$ cat src/rtl/s_to_p_pkg.sv
// Shared types and defaults for the serial-to-parallel frame receiver.
package s_to_p_pkg;

  typedef enum logic [2:0] {
    IDLE,
    START,
    DATA,
    STOP,
    BREAK
  } state_t;

  localparam int   OVERSAMPLE_DEF = 16;
  localparam int   DATA_BITS_DEF  = 8;
  localparam logic LINE_IDLE      = 1'b1;

endpackage

$ cat src/rtl/rx_sync.sv
// Two-flop synchronizer for the asynchronous serial line. It resets to the
// idle level so that coming out of reset does not look like a start bit.
module rx_sync
  import s_to_p_pkg::*;
(
  input  logic clk,
  input  logic reset,
  input  logic async_line,
  output logic sync_line
);

  logic meta;

  always_ff @(posedge clk) begin
    if (reset) begin
      meta      <= LINE_IDLE;
      sync_line <= LINE_IDLE;
    end else begin
      meta      <= async_line;
      sync_line <= meta;
    end
  end

endmodule

$ cat src/rtl/s_to_p_rx.sv
// UART-style receiver: start bit, DATA_BITS data bits, stop bit, sampled at
// mid-bit from an oversampled line. Strobes each good byte and framing errors.
//
// state | meaning
// IDLE  | line idle, waiting for a tick with the line low
// START | counting to mid start bit to reject glitches
// DATA  | sampling data bits every OVERSAMPLE ticks
// STOP  | waiting for mid stop bit; high = good frame, low = framing error
// BREAK | line held low after a bad stop bit; wait for it to return high
module s_to_p_rx
  import s_to_p_pkg::*;
#(
  parameter int OVERSAMPLE = OVERSAMPLE_DEF,
  parameter int DATA_BITS  = DATA_BITS_DEF,
  parameter int MSB_FIRST  = 1
) (
  input  logic                 clk,
  input  logic                 reset,
  input  logic                 sample_tick,
  input  logic                 serial_in,
  output logic [DATA_BITS-1:0] data_out,
  output logic                 data_valid,
  output logic                 framing_error,
  output logic                 busy
);

  localparam int BSC_W = $clog2(OVERSAMPLE);
  localparam int BIC_W = $clog2(DATA_BITS + 1);

  localparam logic [BSC_W-1:0] BSC_MID  = BSC_W'(OVERSAMPLE / 2 - 1);
  localparam logic [BSC_W-1:0] BSC_LAST = BSC_W'(OVERSAMPLE - 1);
  localparam logic [BIC_W-1:0] BIC_LAST = BIC_W'(DATA_BITS - 1);

  state_t               state;
  state_t               state_nxt;
  logic [BSC_W-1:0]     bsc;
  logic [BIC_W-1:0]     bic;
  logic [DATA_BITS-1:0] shift;
  logic [DATA_BITS-1:0] shift_nxt;
  logic                 rx_s;
  logic                 bit_sample;
  logic                 stop_sample;
  logic                 good_stop;
  logic                 bad_stop;

  rx_sync u_rx_sync (
    .clk        (clk),
    .reset      (reset),
    .async_line (serial_in),
    .sync_line  (rx_s)
  );

  always_ff @(posedge clk) begin
    if (reset) state <= IDLE;
    else       state <= state_nxt;
  end

  always_comb begin
    state_nxt = state;
    if (sample_tick) begin
      case (state)
        IDLE:    if (!rx_s) state_nxt = START;
        START:   if (bsc == BSC_MID) state_nxt = rx_s ? IDLE : DATA;
        DATA:    if (bsc == BSC_LAST && bic == BIC_LAST) state_nxt = STOP;
        STOP:    if (bsc == BSC_LAST) state_nxt = rx_s ? IDLE : BREAK;
        BREAK:   if (rx_s) state_nxt = IDLE;
        default: state_nxt = IDLE;
      endcase
    end
  end

  always_comb begin
    busy        = (state != IDLE);
    bit_sample  = sample_tick && (state == DATA) && (bsc == BSC_LAST);
    stop_sample = sample_tick && (state == STOP) && (bsc == BSC_LAST);
    good_stop   = stop_sample && rx_s;
    bad_stop    = stop_sample && !rx_s;
  end

  always_comb begin
    if (MSB_FIRST != 0) shift_nxt = {shift[DATA_BITS-2:0], rx_s};
    else                shift_nxt = {rx_s, shift[DATA_BITS-1:1]};
  end

  // Counters and shift register only move on sample ticks; strobes are
  // registered so they appear the clk after the stop-bit sample.
  always_ff @(posedge clk) begin
    if (reset) begin
      bsc           <= '0;
      bic           <= '0;
      shift         <= '0;
      data_out      <= '0;
      data_valid    <= 1'b0;
      framing_error <= 1'b0;
    end else begin
      data_valid    <= good_stop;
      framing_error <= bad_stop;
      if (good_stop) data_out <= shift;
      if (bit_sample) begin
        shift <= shift_nxt;
        bic   <= bic + BIC_W'(1);
      end
      if (sample_tick) begin
        case (state)
          START: begin
            if (bsc == BSC_MID) begin
              bsc <= '0;
              bic <= '0;
            end else begin
              bsc <= bsc + BSC_W'(1);
            end
          end
          DATA, STOP: begin
            if (bsc == BSC_LAST) bsc <= '0;
            else                 bsc <= bsc + BSC_W'(1);
          end
          default: bsc <= '0;
        endcase
      end
    end
  end

endmodule

$ cat config.mk
export PLATFORM = ihp-sg13g2
export DESIGN_NAME = s_to_p_rx
export DESIGN_NICKNAME = d
export VERILOG_FILES = /design/src/rtl/s_to_p_pkg.sv /design/src/rtl/rx_sync.sv /design/src/rtl/s_to_p_rx.sv
export SDC_FILE = /design/constraint.sdc
export NUM_CORES = 1
export LEC_CHECK = 0
export ABC_AREA = 1
export BUFFER_PORTS_ARGS = -buffer_cell sg13g2_buf_2
export CAP_MARGIN = 15
export CORE_ASPECT_RATIO = 0.75
export CORE_UTILIZATION = 45
export DETAILED_ROUTE_END_ITERATION = 6
export PLACE_DENSITY = 0.7
export REMOVE_ABC_BUFFERS = 1
export SYNTH_ARGS = -nofsm -noshare
export SYNTH_HDL_FRONTEND = slang
export SYNTH_SLANG_ARGS = --single-unit
$ cat constraint.sdc
create_clock -name clk -period 2.3 [get_ports clk]
set_clock_uncertainty 0.2 [all_clocks]
set_input_delay 0.345 -clock clk [delete_from_list [all_inputs] [get_ports clk]]
set_output_delay 0.345 -clock clk [all_outputs]
set_load 0.03 [all_outputs]
# ---- Word level (Yosys, flattened, before mapping)
# Cells that the tools add are included.
# Widths: inputs -> output; s select.
dict set report word_totals {
  reg_bits 31
  elab_cells 50
}
dict set report classes {
  n_addsub 2
  n_mux 15
  n_reduce_logical 12
  eq_ne 12
}
# operator count
set ops {}
lappend ops {{$mux 4} 6}
lappend ops {{$mux 3} 6}
lappend ops {{$pmux 3 s5} 1}
lappend ops {{$add 4x1->4 const B} 2}
lappend ops {{$eq 4x3->1 const B} 2}
lappend ops {{$ne 2x2->1 const B} 4}
lappend ops {{$pmux 4 s2} 1}
lappend ops {{$logic_and 1x1->1} 7}
lappend ops {{$eq 3x2->1 const B} 2}
lappend ops {{$reduce_and 6->1} 1}
lappend ops {{$eq 4x4->1 const B} 1}
lappend ops {{$eq 3x1->1 const B} 1}
lappend ops {{$eq 3x3->1 const B} 1}
lappend ops {{$logic_not 3->1} 1}
lappend ops {{$reduce_bool 3->1} 1}
lappend ops {{$mux 2} 1}
lappend ops {{$ne 2x1->1 const B} 1}
lappend ops {{$reduce_or 2->1} 1}
lappend ops {{$logic_not 1->1} 1}

# ---- Depth between registers and ports, before layout
# Gate-level depths: netlist of run 1.
dict set report logic_depth {
  ltp_word 7
  depth_mapped 9
  ltp_nobuf 9
}

# ---- Modules after synthesis
# A second synthesis of run 1 with hierarchy kept.
dict set report unflattened {
  hier_cells 169
  hier_area_um2 2718.0
}
# module area_per_inst_um2 instances seq_area_each_um2 cells_per_inst
set by_module_without_submodules {}
lappend by_module_without_submodules {s_to_p_rx 2565.6 1 1420.7 161}
lappend by_module_without_submodules {rx_sync 152.4 1 98.0 8}

# ---- Worst setup path before layout of run 1
# OpenSTA, ideal clock, no wires.
dict set report synth_path {
  kind {input to register}
  startpoint {input port sample_tick}
  endpoint {register shift[0]}
  t_required_ps 1978
  setup_slack_ps 1051
  stages 7
  setup_time_ps 122
  arrival_time_ps 927
  n_path_buf 1
  cell_sequence {inv_4 nor3_2 nand3_1 buf_4 inv_8 o21ai_1 a21oi_2}
}
dict set report synth_via {
  elab_chain_len 2
}
# item line_no
set synth_rtl {}
lappend synth_rtl {{start, declared} s_to_p_rx.sv:19} ;# input logic sample_tick,
lappend synth_rtl {{$logic_and 1x1->1 (2 in a row)} s_to_p_rx.sv:74} ;# bit_sample = sample_tick && (state == DATA) && (bsc == BSC_LAST);
lappend synth_rtl {{end signal, assigned} s_to_p_rx.sv:100} ;# shift <= shift_nxt;
lappend synth_rtl {{end, declared} s_to_p_rx.sv:38} ;# logic [DATA_BITS-1:0] shift;
# Every way passes these cells.
# A chain may end at the register's enable or synchronous reset.

# ---- Worst setup path in the final report of run 1
dict set report layout_path {
  startpoint {register bsc[0]}
  endpoint {register shift[3]}
}
dict set report layout_via {
  elab_chain_len 2
}
# item line_no
set layout_rtl {}
lappend layout_rtl {{start, declared} s_to_p_rx.sv:36} ;# logic [BSC_W-1:0] bsc;
lappend layout_rtl {{start signal, assigned} s_to_p_rx.sv:110} ;# bsc <= bsc + BSC_W'(1);
lappend layout_rtl {{start signal, assigned} s_to_p_rx.sv:115} ;# else bsc <= bsc + BSC_W'(1);
lappend layout_rtl {{$eq 4x4->1} s_to_p_rx.sv:74}
lappend layout_rtl {{$logic_and 1x1->1} s_to_p_rx.sv:74}
# Every way passes these cells.

==> results.toml, run 1 <==
[clock_network]
post-cts-setup-buffers = 0
numCtsBuffers = 9
cts_hold_buf = 0
clk_transition_reported_paths_ns = 0.04
clk_latency_ns = 0.22
htreeDepth = 3
cts_sinks = 31
clockRootBuffer = "buf_4"
tritoncts = "done"
cts_buffer_depth = 2
ctsResizeCount = 0

[sta]
setup_ws_ns = 0.758
grt_setup_unrepaired = "false"
hold_slack_ns = 0.0653
max_freq_mhz = 649
final_hold_viol_count = 0
worst_pin_slew_ns = 0.352
finalSetupViolCount = 0
finalCriticalPeriod_ns = 1.54
period_share_pct = 67.0
drv_slew = 0
slew_headroom_pct = 86.0
drv_fanout = 0
setup_tns_ns = 0

[power]
leakage_nw = 170
ir_drop_v = 0.00192
p_total_mw = 1.07
power_density_nw_per_um2 = 337

[global_route]
antenna_found_initial = 0
gr-usage-all-layers_pct = 4.83
overflow = 0
grt_pass1_vias = 1160
grt_pass1_wl_mm = 6.66
grt_max_degree = 9

[critical_path]
worstPathCellList = "nand2_2 -> nor3_2 -> nand3_1 -> inv_8 -> buf_1 -> o21ai_1 -> a21oi_2"
slowest_stage = "nand3_1"
worstPathMaxFanout = 8
crit_arrival_ns = 1.44
end_kind = "register"
reg2regPathDepth = 7
crit_path_start_kind = "register"
required_ns = 2.19
max_stage_delay_ns = 0.35
worstSetupPathType = "reg -> reg"

[placed_design]
dp_cells = 213
gp_congestion = 0.449
placed_area_um2 = 3040
placement.io_buffers = 14
post-place-ws_ns = 0.544
hpwl_mm = 2.96

[drt]
vias = 1123
avgViaCountPerCell = 5.04
firstDrtPassIters = 4
wl_mm = 3.84
antenna_left = 0
routedWlPerCell_um = 17.2
drc_errors = 0
drt_iter0_markers = 37

[synth]
synth_cell_types = 23
synth_area_per_cell_um2 = 16.3
synth_seq_area_share_pct = 56.1
synth_seq_cells = 31
synth_warnings = 1
syn_area_um2 = 2710
postSynthCellCount = 166

[die]
n_tap_cell = 0
io-pin-count = 15
die_h_um = 102
initial_core_util_pct = 47.2
rows = 17
dieArea_um2 = 12700
die_w_um = 125
core_area_um2 = 5740

[outcome]
status = "finished clean"

[layout]
multiInputGateArea_um2 = 943
final_cell_mix = "dfrbpq_1 (31), tiehi (31), inv_1 (24), nor2_1 (19)"
final_core_utilization_pct = 55.3
ff_latch_area_um2 = 1520
final_area_um2 = 3170
diodes = 0
n_fill_cell = 336
area_growth_syn_to_layout_pct = 17.2
drive_above_1_share_pct = 17.0
nets = 228
finalNonFillerCells = 223

[worst_hold_path]
holdPathStages = 1
min_path_type = "reg -> reg"

[flow_run]
cap_violations = 0
[state kept, by name (all words and copies together) (netlist names)]
name,flops
state,3
framing_error,1
u_rx_sync.sync_line,1
u_rx_sync.meta,1
bsc,4
bic,4
data_out,8
shift,8
data_valid,1
[routing by layer]
layer,routed length (um),global-route usage [%],vias to the layer above
Metal5,4,0,-
Metal4,70,0,4
Metal3,1740,8.18,19
Metal2,2020,11.5,454
Metal1,-,-,646
[kinds of logic after synthesis]
| kind of cell | Yosys count | synth area share [%] |
|---|---|---|
| AND/OR/NAND/NOR | 63 | 19.8 |
| other | 1 | 0.268 |
| AO/OA/AOI/OAI | 38 | 13.9 |
| buffers and inverters | 31 | 8.78 |
| XOR/XNOR | 2 | 1.07 |
| flip-flops | 31 | 56.1 |
[layout make-up]
cell class,count,area share (%)
clock inverter,1,0.172
timing repair buffer,22,5.83
clock buffer,9,4.12
multi-input combinational,103,29.7
inverter,26,5.20
tie,31,7.09
sequential,31,47.9
[final timing paths]
path / start / endpoint / slack (ns)
max reg2reg: bsc[0]$_SDFFE_PP0P_ / shift[3]$_SDFFE_PP0P_ / 0.76
min reg2reg: u_rx_sync.meta$_SDFF_PP1_ / u_rx_sync.sync_line$_SDFF_PP1_ / 0.07
min: u_rx_sync.meta$_SDFF_PP1_ / u_rx_sync.sync_line$_SDFF_PP1_ / 0.07
max: bsc[0]$_SDFFE_PP0P_ / shift[3]$_SDFFE_PP0P_ / 0.76
[cells in the mapped netlist]
library cell  number  area share [%]
a21oi_1           14             4.7
a21oi_2            5             2.7
a221oi_1           1            0.54
buf_4              5             2.7
dfrbpq_1          31              56
inv_1             23             4.6
inv_4              2            0.80
inv_8              1            0.67
nand2_1           18             4.8
nand2_2            3             1.2
nand2b_1           2            0.67
nand3_1            8             2.7
nand3b_1           1            0.47
nor2_1            19             5.1
nor2b_1            2            0.67
nor2b_2            2            0.94
nor3_1             5             1.7
nor3_2             2             1.2
nor4_1             1            0.40
o21ai_1           18             6.0
tiehi              1            0.27
xnor2_1            1            0.54
xor2_1             1            0.54
[critical path, delay by kind of cell (launching register included)]
family | cells | cell delay [ns]
buffers and inverters | 2 | 0.25
DFF | 1 | 0.22
AOI/OAI and AO/OA | 2 | 0.17
and+or+nand+nor | 3 | 0.57
[where the power goes]
group / total, mW / internal [mW] / switching [mW]
Clock: 0.265 / 0.144 / 0.121
Sequential: 0.743 / 0.737 / 0.00646
Combinational: 0.0607 / 0.0209 / 0.0398
Total: 1.07 / 0.902 / 0.167
No activity file was read; power rests on OpenSTA's default activity.
==> run 2, diff against run 1 <==
--- a/config.mk
+++ b/config.mk
@@ -11,7 +11,7 @@
 export CORE_ASPECT_RATIO = 0.75
 export CORE_UTILIZATION = 45
 export DETAILED_ROUTE_END_ITERATION = 6
-export PLACE_DENSITY = 0.7
+export PLACE_DENSITY = 0.73
 export REMOVE_ABC_BUFFERS = 1
 export SYNTH_ARGS = -nofsm -noshare
 export SYNTH_HDL_FRONTEND = slang
==> constraint.sdc (replaced) <==
create_clock -name clk -period 1.4 [get_ports clk]
set_clock_uncertainty 0.2 [all_clocks]
set_input_delay 0.21 -clock clk [delete_from_list [all_inputs] [get_ports clk]]
set_output_delay 0.21 -clock clk [all_outputs]
set_load 0.03 [all_outputs]
==> run 2 against run 1 <==
Effect of this change:
- final cell count up 2.2%
- worst hold slack worse by 0.041 ns
- register-to-register slack worse by 0.65 ns
- global-route usage up 0.13 points
- clock power up 65%
- critical path type unchanged
==> results.toml, run 2 (synthesis results as in run 1) <==
[die]
n_tap_cell = 0
rows = 17
die_h_um = 102
dieArea_um2 = 12700
initial_core_util_pct = 47.2
die_w_um = 125
core_area_um2 = 5740
io-pin-count = 15

[power]
p_sw_mw = 0.278
sw_frac_of_total_pct = 15.7
seq_power_share_pct = 69.3
p_total_mw = 1.76
power_density_nw_per_um2 = 544
clkPwrFrac_pct = 24.8
ir_drop_v = 0.00379
leakage_nw = 166
power.internal_mw = 1.49
combPwrFrac_pct = 5.9

[placed_design]
placement.io_buffers = 14
gp_congestion = 0.449
hpwl_mm = 3.05
post-place-ws_ns = 0.0325
dp_cells = 214

[worst_hold_path]
min_path_type = "in -> reg"
min_to = "bsc[0]$_SDFFE_PP0P_"
holdPathStages = 3
holdCritStartpoint = "sample_tick"

[layout]
layout_commonest_cell = "tiehi"
drive_above_1_share_pct = 18.4
area_growth_syn_to_layout_pct = 19.7
diodes = 0
final_cell_mix = "tiehi (31), dfrbpq_1 (30), inv_1 (23), nor2_1 (19)"
n_fill_cell = 330
top_regs = "data_out x8, shift x8"
ff_latch_area_um2 = 1520
multiInputGateArea_um2 = 943
finalNonFillerCells = 228
nets = 233

[drt]
drt_iter0_markers = 39
drc_errors = 0
wl_mm = 4.02
firstDrtPassIters = 4
vias = 1135
avgViaCountPerCell = 4.98
routedWlPerCell_um = 17.6
antenna_left = 0

[sta]
drv_slew = 0
slew_headroom_pct = 91.5
setup_ws_ns = 0.110
setup_tns_ns = 0
worst_pin_slew_ns = 0.213
period_share_pct = 92.2
finalSetupViolCount = 0
max_freq_mhz = 775
grt_setup_unrepaired = "false"
drv_fanout = 0
finalCriticalPeriod_ns = 1.29
final_hold_viol_count = 0

[clock_network]
clk_transition_reported_paths_ns = 0.04
cts_buffer_depth = 2
clk_latency_ns = 0.22
htreeDepth = 3
tritoncts = "done"
clockRootBuffer = "buf_4"
cts_sinks = 31
numCtsBuffers = 9

[global_route]
antenna_found_initial = 0
grt_max_degree = 9
overflow = 0
grt_pass1_vias = 1202
gr-usage-all-layers_pct = 4.96
grt_pass1_wl_mm = 6.85

[critical_path]
crit_arrival_ns = 1.19
timing.rr.start = "bsc[0]$_SDFFE_PP0P_"
r2r-end = "bic[3]$_SDFF_PP0_"
required_ns = 1.30
worstPathMaxFanout = 4
end_kind = "register"
crit_path_start_kind = "register"
reg2regPathDepth = 8
worstSetupPathType = "reg -> reg"
rrSetupSlack_ns = 0.11

[flow_run]
cap_violations = 0

[outcome]
status = "finished clean"
run 2: what timing repair did:
item,in CTS,in global routing
setup endpoints to repair,0,3
resized for setup,0,2
endpoints found under the hold margin,5,0
setup buffers,0,2
hold buffers,2,0
run 2: metal layers:
layer   global-route usage [%]  wire length, um  up-vias
Metal1                       -                -      654
Metal2                    13.1             2300      465
Metal3                    7.46             1650       16
Metal4                       0               60        0
Metal5                       0                0        -
run 2: power by group through the flow:
stage | Combinational [mW] | Clock (mW) | Sequential, mW
6_report | 0.104 | 0.437 | 1.22
5_1_grt | 0.118 | 0.494 | 1.22
4_1_cts | 0.103 | 0.452 | 1.22
3_5_place_dp | 0.0988 | 0 | 1.23
3_3_place_gp | 0.0974 | 0 | 1.23
2_1_floorplan | 0.0742 | 0 | 1.23
run 2: metrics by stage:
stage | instance area [um2] | util, % | hold slack, ns
after floorplan | 2850 | - | 0.0526
after CTS | 3220 | 56.2 | 0.000677
after global routing | 3240 | 56.5 | 0.0133
final | 3240 | 56.5 | 0.0246
after global placement | 3050 | 53.2 | 0.0566
after detailed placement | 3050 | 53.2 | 0.0727
run 2: layout make-up:
class	count	area share [%]
flip-flops and latches	31	46.9
multi-input cells	103	29.1
repair buffers	27	7.67
tie cells	31	6.94
inverters	26	5.15
clock buffers	9	4.03
clock inverters	1	0.168
run 2: worst max-delay path by stage:
stage / startpoint / end / slack [ns] / depth (start not counted)
floorplan: bsc[0]$_SDFFE_PP0P_ / bic[3]$_SDFF_PP0_ / -0.09 / 7
global placement: sample_tick / bic[3]$_SDFF_PP0_ / 0.08 / 9
detailed placement: sample_tick / bic[3]$_SDFF_PP0_ / 0.03 / 9
CTS: reset / state[0]$_SDFFE_PP0P_ / 0.06 / 7
global route: bsc[0]$_SDFFE_PP0P_ / bic[3]$_SDFF_PP0_ / 0.002 / 8
finish: bsc[0]$_SDFFE_PP0P_ / bic[3]$_SDFF_PP0_ / 0.11 / 8
run 2: worst max-delay path, stage by stage, from the launching register on:
cell and delay (ns):
dfrbpq_1 0.22, nand2_2 0.07, nor3_2 0.15, nand3_1 0.10, buf_4 0.12, nor2b_2 0.11
nand2_2 0.07, nand2_1 0.05, nor2b_2 0.10
